### config.mk
export PLATFORM = asap7
export DESIGN_NAME = deconv_seq_flat
export DESIGN_NICKNAME = d
export VERILOG_FILES = /design/src/rtl/deconv_pkg.sv /design/src/rtl/deconv_seq_if.sv /design/src/rtl/deconv_div.sv /design/src/rtl/deconv_seq.sv /design/src/flat_wrapper.sv
export SDC_FILE = /design/constraint.sdc
export NUM_CORES = 1
export LEC_CHECK = 0
export ABC_CLOCK_PERIOD_IN_PS = 1784
export BUFFER_PORTS_ARGS = -buffer_cell BUFx2_ASAP7_75t_R
export CAP_MARGIN = 20
export CORE_UTILIZATION = 53
export CORNER = WC
export DETAILED_ROUTE_END_ITERATION = 16
export PLACE_DENSITY = 0.89
export SYNTH_ARGS = -nofsm -noshare
export SYNTH_HDL_FRONTEND = slang
export SYNTH_SLANG_ARGS = --single-unit
### constraint.sdc
# times in ps, capacitances in fF
create_clock -name clk -period 1784 [get_ports clk]
set_clock_uncertainty 15 [all_clocks]
set_input_delay 178.4 -clock clk [delete_from_list [all_inputs] [get_ports clk]]
set_output_delay 178.4 -clock clk [all_outputs]
set_load 1 [all_outputs]
### src/rtl/deconv_pkg.sv
// deconv_pkg: shared sizes, FSM state encoding and small widening helpers
// for the sequential deconvolution block (deconv_seq) and its divider.
//   N    samples per input signal
//   DW   bits per a/b sample (unsigned)
//   YW   bits per y sample (unsigned)
//   ACCW signed accumulator width; two bits above YW so that y minus any
//        partial sum of products can never wrap
//   NY   samples in the convolution product y (2N-1)
package deconv_pkg;

    localparam int N    = 16;
    localparam int DW   = 8;
    localparam int YW   = 20;
    localparam int ACCW = YW + 2;
    localparam int NY   = 2 * N - 1;
    localparam int KW   = $clog2(N);
    localparam int MW   = $clog2(NY);

    typedef enum logic [3:0] {
        IDLE,
        CHECK,
        LOAD,
        MAC,
        DIV,
        RLOAD,
        RMAC,
        RCMP,
        DONE
    } state_t;

    // Zero-extend an unsigned y sample into the signed accumulator domain.
    function automatic logic signed [ACCW-1:0] y_to_acc(input logic [YW-1:0] v);
        return $signed({{(ACCW-YW){1'b0}}, v});
    endfunction

    // Zero-extend an unsigned DW x DW product into the accumulator domain.
    function automatic logic signed [ACCW-1:0] prod_to_acc(input logic [2*DW-1:0] v);
        return $signed({{(ACCW-2*DW){1'b0}}, v});
    endfunction

endpackage

### src/rtl/deconv_seq_if.sv
// deconv_seq_if: request/result bundle of the deconvolution block.
//   start              requester -> block, accepted only while busy is low
//   signal_y           convolution product, index 0 first
//   signal_a           known factor
//   busy               high from the accept edge until done
//   done               one-cycle pulse when the results are valid
//   signal_b           recovered factor, held until the next accept
//   invalid_input_flag a[0]==0 or a quotient was not a valid DW-bit integer
//   inexact_flag       tail samples of y disagree with a (*) b
// Modports: master drives the request (testbench / upstream), slave is the block.
interface deconv_seq_if;
    import deconv_pkg::*;

    logic                     start;
    logic [NY-1:0][YW-1:0]    signal_y;
    logic [N-1:0][DW-1:0]     signal_a;
    logic                     busy;
    logic                     done;
    logic [N-1:0][DW-1:0]     signal_b;
    logic                     invalid_input_flag;
    logic                     inexact_flag;

    modport master (
        output start, signal_y, signal_a,
        input  busy, done, signal_b, invalid_input_flag, inexact_flag
    );

    modport slave (
        input  start, signal_y, signal_a,
        output busy, done, signal_b, invalid_input_flag, inexact_flag
    );

endinterface

### src/rtl/deconv_div.sv
// deconv_div: DW-bit restoring divider, one quotient bit per clock.
//   clk, rst  clock and synchronous active-high reset
//   go        start a division (operands sampled on this edge)
//   num       non-negative dividend, must be below den << DW
//   den       divisor, non-zero
//   busy      division in progress
//   valid     one-cycle pulse, DW cycles after go, quo/rem_nz valid
//   quo       quotient
//   rem_nz    remainder is non-zero
// The first quotient bit is resolved on the go edge itself, so the result
// is registered after exactly DW edges.
module deconv_div
    import deconv_pkg::*;
(
    input  logic            clk,
    input  logic            rst,
    input  logic            go,
    input  logic [ACCW-1:0] num,
    input  logic [DW-1:0]   den,
    output logic            busy,
    output logic            valid,
    output logic [DW-1:0]   quo,
    output logic            rem_nz
);

    localparam int CW = $clog2(DW);

    logic [ACCW-1:0] rem_q, rem_d;
    logic [ACCW-1:0] dsh_q, dsh_d;
    logic [DW-1:0]   quo_q, quo_d;
    logic [CW-1:0]   cnt_q, cnt_d;
    logic            valid_q, valid_d;

    logic            step;
    logic            take;
    logic [ACCW-1:0] src_r;
    logic [ACCW-1:0] src_s;

    always_comb begin
        step    = go || (cnt_q != '0);
        src_r   = go ? num : rem_q;
        // Divisor aligned to the quotient MSB; shifted right one place per step.
        src_s   = go ? (ACCW'(den) << (DW - 1)) : dsh_q;
        take    = (src_r >= src_s);
        rem_d   = take ? (src_r - src_s) : src_r;
        dsh_d   = src_s >> 1;
        quo_d   = go ? {{(DW-1){1'b0}}, take} : {quo_q[DW-2:0], take};
        cnt_d   = go ? CW'(DW - 1) : (cnt_q - CW'(1));
        valid_d = !go && (cnt_q == CW'(1));
    end

    always_ff @(posedge clk) begin
        if (rst) begin
            rem_q   <= '0;
            dsh_q   <= '0;
            quo_q   <= '0;
            cnt_q   <= '0;
            valid_q <= 1'b0;
        end else begin
            valid_q <= valid_d;
            if (step) begin
                rem_q <= rem_d;
                dsh_q <= dsh_d;
                quo_q <= quo_d;
                cnt_q <= cnt_d;
            end
        end
    end

    assign busy   = (cnt_q != '0);
    assign valid  = valid_q;
    assign quo    = quo_q;
    assign rem_nz = (rem_q != '0);

endmodule

### src/rtl/deconv_seq.sv
// deconv_seq: sequential deconvolution by polynomial long division.
// Recovers b from y = a (*) b and a, one shared multiplier and one divider.
//   clk, rst  clock and synchronous active-high reset
//   bus       deconv_seq_if.slave: start/signal_y/signal_a in,
//             busy/done/signal_b/invalid_input_flag/inexact_flag out
// Forward phase, sample k: acc = y[k] - sum a[j]*b[k-j] (j=1..k), then
// b[k] = acc / a[0]. Residual phase, m = N..NY-1: y[m] must equal the
// remaining convolution terms, otherwise the inexact flag is raised.
// The CHECK cycle also loads y[0], standing in for the first LOAD, so the
// extra DONE cycle keeps the done pulse 431 cycles after accept on a clean
// run and 2 cycles after accept when a[0] is zero.
module deconv_seq
    import deconv_pkg::*;
(
    input  logic         clk,
    input  logic         rst,
    deconv_seq_if.slave  bus
);

    state_t state_q, state_d;

    logic [YW-1:0] y_q [NY];
    logic [DW-1:0] a_q [N];
    logic [DW-1:0] b_q [N];

    logic signed [ACCW-1:0] acc_q, acc_d;
    logic [KW-1:0]          k_q, k_d;
    logic [KW-1:0]          j_q, j_d;
    logic [MW-1:0]          m_q, m_d;
    logic                   div_wait_q, div_wait_d;
    logic                   busy_q, busy_d;
    logic                   done_q, done_d;
    logic                   invalid_q, invalid_d;
    logic                   inexact_q, inexact_d;

    logic                   accept;
    logic                   b_we;
    logic                   div_go;
    logic                   div_busy;
    logic                   div_valid;
    logic [DW-1:0]          div_quo;
    logic                   div_rem_nz;

    logic [KW-1:0]          bidx;
    logic [2*DW-1:0]        prod;
    logic signed [ACCW-1:0] prod_acc;
    logic signed [ACCW-1:0] div_limit;

    // Shared MAC operand select: b index is k-j forward, m-j in the residual.
    assign bidx      = (state_q == RMAC) ? KW'(m_q - MW'(j_q)) : (k_q - j_q);
    assign prod      = a_q[j_q] * b_q[bidx];
    assign prod_acc  = prod_to_acc(prod);
    // Any accumulator at or above a[0] << DW would need a quotient wider than DW.
    assign div_limit = $signed({{(ACCW-2*DW){1'b0}}, a_q[0], {DW{1'b0}}});

    assign accept    = (state_q == IDLE) && bus.start;

    deconv_div u_div (
        .clk    (clk),
        .rst    (rst),
        .go     (div_go),
        .num    ($unsigned(acc_q)),
        .den    (a_q[0]),
        .busy   (div_busy),
        .valid  (div_valid),
        .quo    (div_quo),
        .rem_nz (div_rem_nz)
    );

    always_comb begin
        state_d    = state_q;
        acc_d      = acc_q;
        k_d        = k_q;
        j_d        = j_q;
        m_d        = m_q;
        div_wait_d = div_wait_q;
        busy_d     = busy_q;
        done_d     = 1'b0;
        invalid_d  = invalid_q;
        inexact_d  = inexact_q;
        div_go     = 1'b0;
        b_we       = 1'b0;

        case (state_q)
            IDLE: begin
                if (bus.start) begin
                    state_d   = CHECK;
                    busy_d    = 1'b1;
                    invalid_d = 1'b0;
                    inexact_d = 1'b0;
                end
            end

            CHECK: begin
                if (a_q[0] == '0) begin
                    invalid_d = 1'b1;
                    state_d   = DONE;
                end else begin
                    // Sample 0 has no MAC terms: load y[0] and divide directly.
                    acc_d      = y_to_acc(y_q[0]);
                    k_d        = '0;
                    div_wait_d = 1'b0;
                    state_d    = DIV;
                end
            end

            LOAD: begin
                acc_d      = y_to_acc(y_q[{1'b0, k_q}]);
                j_d        = KW'(1);
                div_wait_d = 1'b0;
                state_d    = (k_q == '0) ? DIV : MAC;
            end

            MAC: begin
                acc_d = acc_q - prod_acc;
                if (j_q == k_q) begin
                    div_wait_d = 1'b0;
                    state_d    = DIV;
                end else begin
                    j_d = j_q + KW'(1);
                end
            end

            DIV: begin
                if (!div_wait_q) begin
                    // Range check cycle; the divider is launched only if it passes.
                    if (acc_q[ACCW-1] || (acc_q >= div_limit)) begin
                        invalid_d = 1'b1;
                        state_d   = DONE;
                    end else if (!div_busy) begin
                        div_go     = 1'b1;
                        div_wait_d = 1'b1;
                    end
                end else if (div_valid) begin
                    div_wait_d = 1'b0;
                    if (div_rem_nz) begin
                        invalid_d = 1'b1;
                        state_d   = DONE;
                    end else begin
                        b_we = 1'b1;
                        if (k_q == KW'(N - 1)) begin
                            m_d     = MW'(N);
                            state_d = RLOAD;
                        end else begin
                            k_d     = k_q + KW'(1);
                            state_d = LOAD;
                        end
                    end
                end
            end

            RLOAD: begin
                acc_d   = y_to_acc(y_q[m_q]);
                j_d     = KW'(m_q - MW'(N - 1));
                state_d = RMAC;
            end

            RMAC: begin
                acc_d = acc_q - prod_acc;
                if (j_q == KW'(N - 1)) begin
                    state_d = RCMP;
                end else begin
                    j_d = j_q + KW'(1);
                end
            end

            RCMP: begin
                if (acc_q != '0) begin
                    inexact_d = 1'b1;
                end
                if (m_q == MW'(NY - 1)) begin
                    state_d = DONE;
                end else begin
                    m_d     = m_q + MW'(1);
                    state_d = RLOAD;
                end
            end

            DONE: begin
                busy_d  = 1'b0;
                done_d  = 1'b1;
                state_d = IDLE;
            end

            default: begin
                state_d = IDLE;
            end
        endcase
    end

    always_ff @(posedge clk) begin
        if (rst) begin
            state_q    <= IDLE;
            acc_q      <= '0;
            k_q        <= '0;
            j_q        <= '0;
            m_q        <= '0;
            div_wait_q <= 1'b0;
            busy_q     <= 1'b0;
            done_q     <= 1'b0;
            invalid_q  <= 1'b0;
            inexact_q  <= 1'b0;
        end else begin
            state_q    <= state_d;
            acc_q      <= acc_d;
            k_q        <= k_d;
            j_q        <= j_d;
            m_q        <= m_d;
            div_wait_q <= div_wait_d;
            busy_q     <= busy_d;
            done_q     <= done_d;
            invalid_q  <= invalid_d;
            inexact_q  <= inexact_d;
        end
    end

    // Input snapshot; the requester may change its inputs after accept.
    always_ff @(posedge clk) begin
        if (accept) begin
            for (int i = 0; i < NY; i++) begin
                y_q[i] <= bus.signal_y[i];
            end
            for (int i = 0; i < N; i++) begin
                a_q[i] <= bus.signal_a[i];
            end
        end
    end

    always_ff @(posedge clk) begin
        if (rst || accept) begin
            for (int i = 0; i < N; i++) begin
                b_q[i] <= '0;
            end
        end else if (b_we) begin
            b_q[k_q] <= div_quo;
        end
    end

    generate
        for (genvar gi = 0; gi < N; gi++) begin : g_b_out
            assign bus.signal_b[gi] = b_q[gi];
        end
    endgenerate

    assign bus.busy               = busy_q;
    assign bus.done               = done_q;
    assign bus.invalid_input_flag = invalid_q;
    assign bus.inexact_flag       = inexact_q;

endmodule

### src/flat_wrapper.sv
// flat-port wrapper written by rule: the top's interface ports become plain ports
module deconv_seq_flat import deconv_pkg::*;
  (clk, rst, bus_start, bus_signal_y, bus_signal_a, bus_busy, bus_done, bus_signal_b, bus_invalid_input_flag, bus_inexact_flag);
  deconv_seq_if bus_i ();
  input  logic clk;
  input  logic rst;
  input wire logic [$bits(bus_i.start)-1:0] bus_start;
  input wire logic [$bits(bus_i.signal_y)-1:0] bus_signal_y;
  input wire logic [$bits(bus_i.signal_a)-1:0] bus_signal_a;
  output wire logic [$bits(bus_i.busy)-1:0] bus_busy;
  output wire logic [$bits(bus_i.done)-1:0] bus_done;
  output wire logic [$bits(bus_i.signal_b)-1:0] bus_signal_b;
  output wire logic [$bits(bus_i.invalid_input_flag)-1:0] bus_invalid_input_flag;
  output wire logic [$bits(bus_i.inexact_flag)-1:0] bus_inexact_flag;
  assign bus_i.start = bus_start;
  assign bus_i.signal_y = bus_signal_y;
  assign bus_i.signal_a = bus_signal_a;
  assign bus_busy = bus_i.busy;
  assign bus_done = bus_i.done;
  assign bus_signal_b = bus_i.signal_b;
  assign bus_invalid_input_flag = bus_i.invalid_input_flag;
  assign bus_inexact_flag = bus_i.inexact_flag;
  deconv_seq u_core (.clk(clk), .rst(rst), .bus(bus_i));
endmodule
Yosys cells after proc, flatten, opt, wreduce, memory -nomap -nowiden
Memories as Yosys holds them, arrays and structs flattened. A register that Yosys moved wholly into a read port is not among the register bits.
Index checks and enable logic that the tools add are counted.
{"block": "totals", "regBits": 99, "ramBits": 876, "inputBits": 751, "n_memories": 3}
{"name": "u_core.y_q", "depth": 31, "width": 20, "read_ports": 3, "rd_ports_with_merged_regs": 2, "write_ports": 31, "line": "deconv_seq.sv:22", "text": "logic [YW-1:0] y_q [NY];"}
{"name": "u_core.a_q", "depth": 16, "width": 8, "read_ports": 2, "rd_ports_with_merged_regs": 1, "write_ports": 16, "line": "deconv_seq.sv:23", "text": "logic [DW-1:0] a_q [N];"}
{"name": "u_core.b_q", "depth": 16, "width": 8, "read_ports": 17, "rd_ports_with_merged_regs": 0, "write_ports": 16, "line": "deconv_seq.sv:24", "text": "logic [DW-1:0] b_q [N];"}
{"block": "classes", "n_addsub": 9, "mul": 1, "magnitude_cmp": 2, "n_eq_ne": 30, "mux": 76, "reduce_logical": 31}
{"op": "case mux 22 bit (4 select lines)", "n": 1}
{"op": "two-way mux 4 bit", "n": 20}
{"op": "two-way mux 22 bit", "n": 3}
{"op": "two-way mux 5 bit", "n": 9}
{"op": "nonzero test 22 bit", "n": 2}
{"op": "case mux 4 bit (8 select lines)", "n": 1}
{"op": "two-way mux 1 bit", "n": 29}
{"op": ">= comparator 22 x 17 -> 1 bit", "n": 1}
{"op": ">= comparator 22 x 21 -> 1 bit", "n": 1}
{"op": "subtractor 22 x 17 -> 22 bit", "n": 1}
{"op": "subtractor 22 x 21 -> 22 bit", "n": 1}
{"op": "two-way mux 21 bit", "n": 1}
{"op": "inequality test 2 bit (second input constant)", "n": 9}
{"op": "AND reduction 6 bit", "n": 3}
{"op": "== test 4 x 3 -> 1 bit (second input constant)", "n": 4}
{"op": "multiplier 8 x 8 -> 16 bit", "n": 1}
{"op": "two-way mux 8 bit", "n": 2}
{"op": "case mux 4 bit (4 select lines)", "n": 1}
{"op": "== test 4 bit (second input constant)", "n": 3}
{"op": "nonzero test 4 bit", "n": 3}
{"op": "inequality test 2 x 1 -> 1 bit (second input constant)", "n": 5}
{"op": "case mux 5 bit (2 select lines)", "n": 1}
{"op": "two-way mux 3 bit", "n": 3}
{"op": "AND reduction 3 bit", "n": 3}
{"op": "other kinds (27)", "n": 41}

Depth between registers and ports, before layout
{"block": "logic_depth", "word_depth": 10, "ltp_mapped": 40, "ltp_nobuf": 37}

Cells and area by module
Synthesis repeated with hierarchy kept, for this count alone.
{"block": "unflattened", "hier_cells": 6875, "hier_area_um2": 813.535}
{"module": "deconv_seq", "n_inst": 1, "cells_per_inst": 6337, "area_per_inst_um2": 751.293}
{"module": "deconv_div", "n_inst": 1, "cells_per_inst": 538, "area_per_inst_um2": 62.242}

Least setup slack after synthesis
OpenSTA, ideal clock, no wires.
{"block": "synth_timing", "path_type": "reg-to-reg", "from": "reg u_core.j_q[0]", "to": "reg u_core.acc_q[17]", "t_arrival_ps": 1923.2, "required_ps": 1739.1, "path_slack_ps": -184.1, "path_stages_with_launch": 37, "period_less_slack_ps": 1968.1, "cell_sequence": "DFFHQNx1 INVx1 NAND2x1 FAx1 AND3x2 NOR2x1 BUFx2 BUFx2 BUFx2 AO221x1 OA211x2 AO21x1 OA21x2 BUFx2 NOR2x1 FAx1 INVx1 FAx1 XOR2x2 FAx1 FAx1 INVx1 MAJx2 MAJx2 MAJx2 MAJx2 MAJx2 OAI22x1 XOR2x2 XNOR2x2 OR3x1 AO221x1 OA211x2 OA31x2 BUFx6f OR4x1 NAND3x1"}
{"block": "synth_between", "elab_chain_cells": 6, "word_cells_on_any_way": 7, "classes_between": "3 x add/sub; 1 x mul; 2 x mux; 1 x memory"}
{"item": "start: declaration", "line": "deconv_seq.sv:28", "text": "logic [KW-1:0] j_q, j_d;"}
{"item": "start signal: assignment", "line": "deconv_seq.sv:207", "text": "j_q <= j_d;"}
{"item": "subtractor 4 bit", "line": "deconv_seq.sv:50", "text": "assign bidx = (state_q == RMAC) ? KW'(m_q - MW'(j_q)) : (k_q - j_q);"}
{"item": "two-way mux 4 bit (*)", "line": "deconv_seq.sv:50"}
{"item": "memory read (16 x 8 bit) (*)"}
{"item": "multiplier 8 x 8 -> 16 bit (*)", "line": "deconv_seq.sv:51", "text": "assign prod = a_q[j_q] * b_q[bidx];"}
{"item": "subtractor 22 x 17 -> 22 bit (*)", "line": "deconv_seq.sv:115, deconv_seq.sv:159"}
{"item": "case mux 22 bit (4 select lines) (*)", "line": "deconv_seq.sv:84", "text": "case (state_q)"}
{"item": "end signal: assignment", "line": "deconv_seq.sv:194", "text": "acc_q <= '0;"}
{"item": "end signal: assignment", "line": "deconv_seq.sv:205", "text": "acc_q <= acc_d;"}
{"item": "end: declaration", "line": "deconv_seq.sv:26", "text": "logic signed [ACCW-1:0] acc_q, acc_d;"}
Mark *: on every way between the ends. The rest lies on a longest branch, timed or not.
A chain may end at the register's enable or synchronous reset.

Worst setup path in the final report
{"block": "layout_timing", "from": "reg u_core.j_q[0]", "to": "reg u_core.acc_q[19]"}
Same word-level chain as after synthesis.

==> results.ini <==
[run_status]
violations=setup timing
status=complete, but fails checks

[global_routing]
gr-total-overflow=0
grt_pass1_wl_mm=36.31
grt_max_degree=104
grt_pass1_vias=59260
grt_use_total_pct=17.76

[synthesis]
async_flop_share_pct=0
ys.flop_type=DFFHQNx1
ys_types=42
synth_cells=6787
synth-seq-cells=981
yosysSeqAreaShare_pct=35.52
syn-num-nets=7579
syn_area_um2=805.3
syn_avg_cell_area_um2=0.1186
ys.warnings.count=2

[sta]
drv_slew=0
rsz0062_at_grt=true
setup_viol=3
final_hold_viol_count=0
period_share_pct=100.1
finalWorstSetupSlack_ps=-1.887
tightest_slew_ps=312.7
finalWorstPathRequiredPeriod_ps=1786
relSlewSlack_pct=2.280
max_freq_mhz=559.9

[drt]
drtIter0Drc=2459
vias=67670
wl_per_cell_um=3.372
ant_nets=0
drt-vias-per-instance=8.740
wl_mm=26.11
drc=0
first_pass_iters=6

[critical_path]
startpoint_type=flop
cp-end-kind=flop
slowest_delay_ps=102
required_ps=1912
critPathKind=flop to flop
crit_slowest_cell=FAx1
cp_common_cell=FAx1
cp_data_arrival_time_ps=1914
path_max_fanout=8

[floorplan]
coreArea_um2=1514
die_h_um=40.98
row_count=144
die_area_um2=1679
die_x_um=40.98
io_pins=883
initial_core_util_pct=53.20

[clocking]
cts_max_path_buffers=3
cts_root_buf=BUFx8
ctsHoldBuffers=0
cts_buffers=56
clk_latency_ps=174
clk_pin_slew_ps=28
cts_max_level=2
clock_sinks=981
cts_tree=built

[place]
dp_hpwl_mm=19.60
gp_congestion=0.6677
io_buffers=882
pre_cts_ws_ps=-91.93

[finish]
syn_to_final_growth_pct=9.908
fillers=7272
drive_gt1_share_pct=30.95
diodes=0
nets=8126

[worst_hold_path]
hold_path_class=input pin to flop

[flow_run]
max-cap-violations=0

## per-stage QoR
step	util [%]	std cells	hold slack [ps]	TNS (ps)	instance area, um^2
3_5_place_dp	56.20	7586	65.59	-516.6	850.7
2_1_floorplan	-	6787	61.30	-431.5	806.3
4_1_cts	58.20	7709	13.39	0	881.1
6_report	58.47	7743	24.61	-2.982	885.1
5_1_grt	58.47	7743	10.76	-246.3	885.1
3_3_place_gp	56.20	7586	64.27	-216.4	850.7
## synth_stat cells, types with 32 or more instances
cell type    n  share of area, %
AND2x2     155               1.7
AND3x1     579               6.3
AND4x1      34              0.43
AO21x1     955                10
AO221x1     46              0.83
BUFx2      571               5.2
DFFHQNx1   981                36
FAx1        41               1.0
INVx1      688               3.7
NAND2x1    546               5.9
NOR2x1     462               5.0
OA211x2    594               8.6
OA21x2     137               1.7
OAI21x1    188               2.7
OR2x2       44              0.48
OR3x1      475               5.2
OR4x1       32              0.41
XNOR2x2     67               1.3
## layout make-up
class                      count  area, um^2  share of cell area (%)
timing repair buffer        1068       81.52                   9.210
clock inverter                26       5.672                  0.6408
sequential                   981       286.3                   32.35
clock buffer                  80       23.21                   2.623
tap                          361       10.53                   1.189
inverter                     688       30.36                   3.430
multi-input combinational   4539       447.4                   50.55
## final timing paths
kind,from,endpoint,slack [ps],cells after the start
worst max-delay path,u_core.j_q[0],u_core.acc_q[19],-2,31
worst min-delay path,bus_signal_y[337],u_core.y_q[16][17],25,2
worst max register to register,u_core.j_q[0],u_core.acc_q[19],-2,31
worst min register to register,u_core.u_div.quo[1],u_core.b_q[15][1],66,1
## worst max-delay path: cells and delay by family (launching register included)
family | cells | cell delay, ps
AOI/OAI and AO/OA | 7 | 361
DFF | 1 | 91
xor gates and xnor gates | 1 | 61
and+or+nand+nor | 12 | 550
adders and majority gates | 5 | 446
buffers and inverters | 6 | 227
## sequential cells by signal, indices dropped and copies added (netlist names), 3 cells and up, named ones only
| name | flops |
|---|---|
| u_core.a_q | 128 |
| u_core.acc_q | 22 |
| u_core.b_q | 128 |
| u_core.j_q | 4 |
| u_core.k_q | 4 |
| u_core.m_q | 5 |
| u_core.state_q | 4 |
| u_core.u_div.cnt_q | 3 |
| u_core.u_div.dsh_q | 14 |
| u_core.u_div.quo | 8 |
| u_core.u_div.rem_q | 22 |
| u_core.y_q | 620 |
## cell usage in the layout, fill, tap and decap left out, types with 11 or more instances in the layout
| cell | synthesis | layout |
|---|---|---|
| AO21x1 | 955 | 952 |
| AOI211x1 | 15 | 15 |
| NOR2x1 | 462 | 460 |
| AO221x1 | 46 | 46 |
| OA21x2 | 137 | 137 |
| BUFx5 | 0 | 25 |
| XOR2x2 | 25 | 25 |
| FAx1 | 41 | 41 |
| AOI21x1 | 24 | 24 |
| INVx1 | 688 | 676 |
| OAI21x1 | 188 | 188 |
| AND2x2 | 155 | 151 |
| AND3x1 | 579 | 579 |
| BUFx2 | 571 | 994 |
| BUFx3 | 5 | 25 |
| BUFx6f | 4 | 22 |
| OR3x1 | 475 | 475 |
| NAND2x1 | 546 | 543 |
| OAI22x1 | 11 | 11 |
| BUFx16f | 0 | 51 |
| DFFHQNx1 | 981 | 970 |
| OR2x2 | 44 | 42 |
| MAJx2 | 30 | 30 |
| OA211x2 | 594 | 594 |
| AND4x1 | 34 | 34 |
| OR4x1 | 32 | 32 |
| XNOR2x2 | 67 | 67 |
## cell families (layout without fill, tap and decap cells)
logic type / count (synthesis) / after routing / synth area share [%]
and+or+nand+nor: 2352 / 2352 / 25.81
adders and majority gates: 71 / 71 / 1.528
DFF: 981 / 981 / 35.52
xor gates and xnor gates: 92 / 92 / 1.832
buffers and inverters: 1268 / 1862 / 9.033
AOI/OAI and AO/OA: 2023 / 2024 / 26.27
## metal layers
| metal | vias up | global-route usage, % | wire (um) | share of wire (%) |
|---|---|---|---|---|
| M1 | 24230 | - | - | - |
| M6 | 6 | 0.2420 | 88 | 0.34 |
| M2 | 35200 | 35.80 | 7217 | 28 |
| M7 | - | 0.08267 | 14 | 0.054 |
| M5 | 52 | 6.534 | 1672 | 6.4 |
| M4 | 1085 | 9.021 | 4872 | 19 |
| M3 | 7099 | 35.61 | 12250 | 47 |
## timing repair
item	CTS	global route
gates resized for setup	2	35
gates cloned	0	3
pin swaps	8	52
endpoints found under the setup margin	10	11
setup buffers	17	32
Power is left out: the tool's default activity adds up to more than one toggle a clock period on the data nets, which glitch-free logic cannot reach.
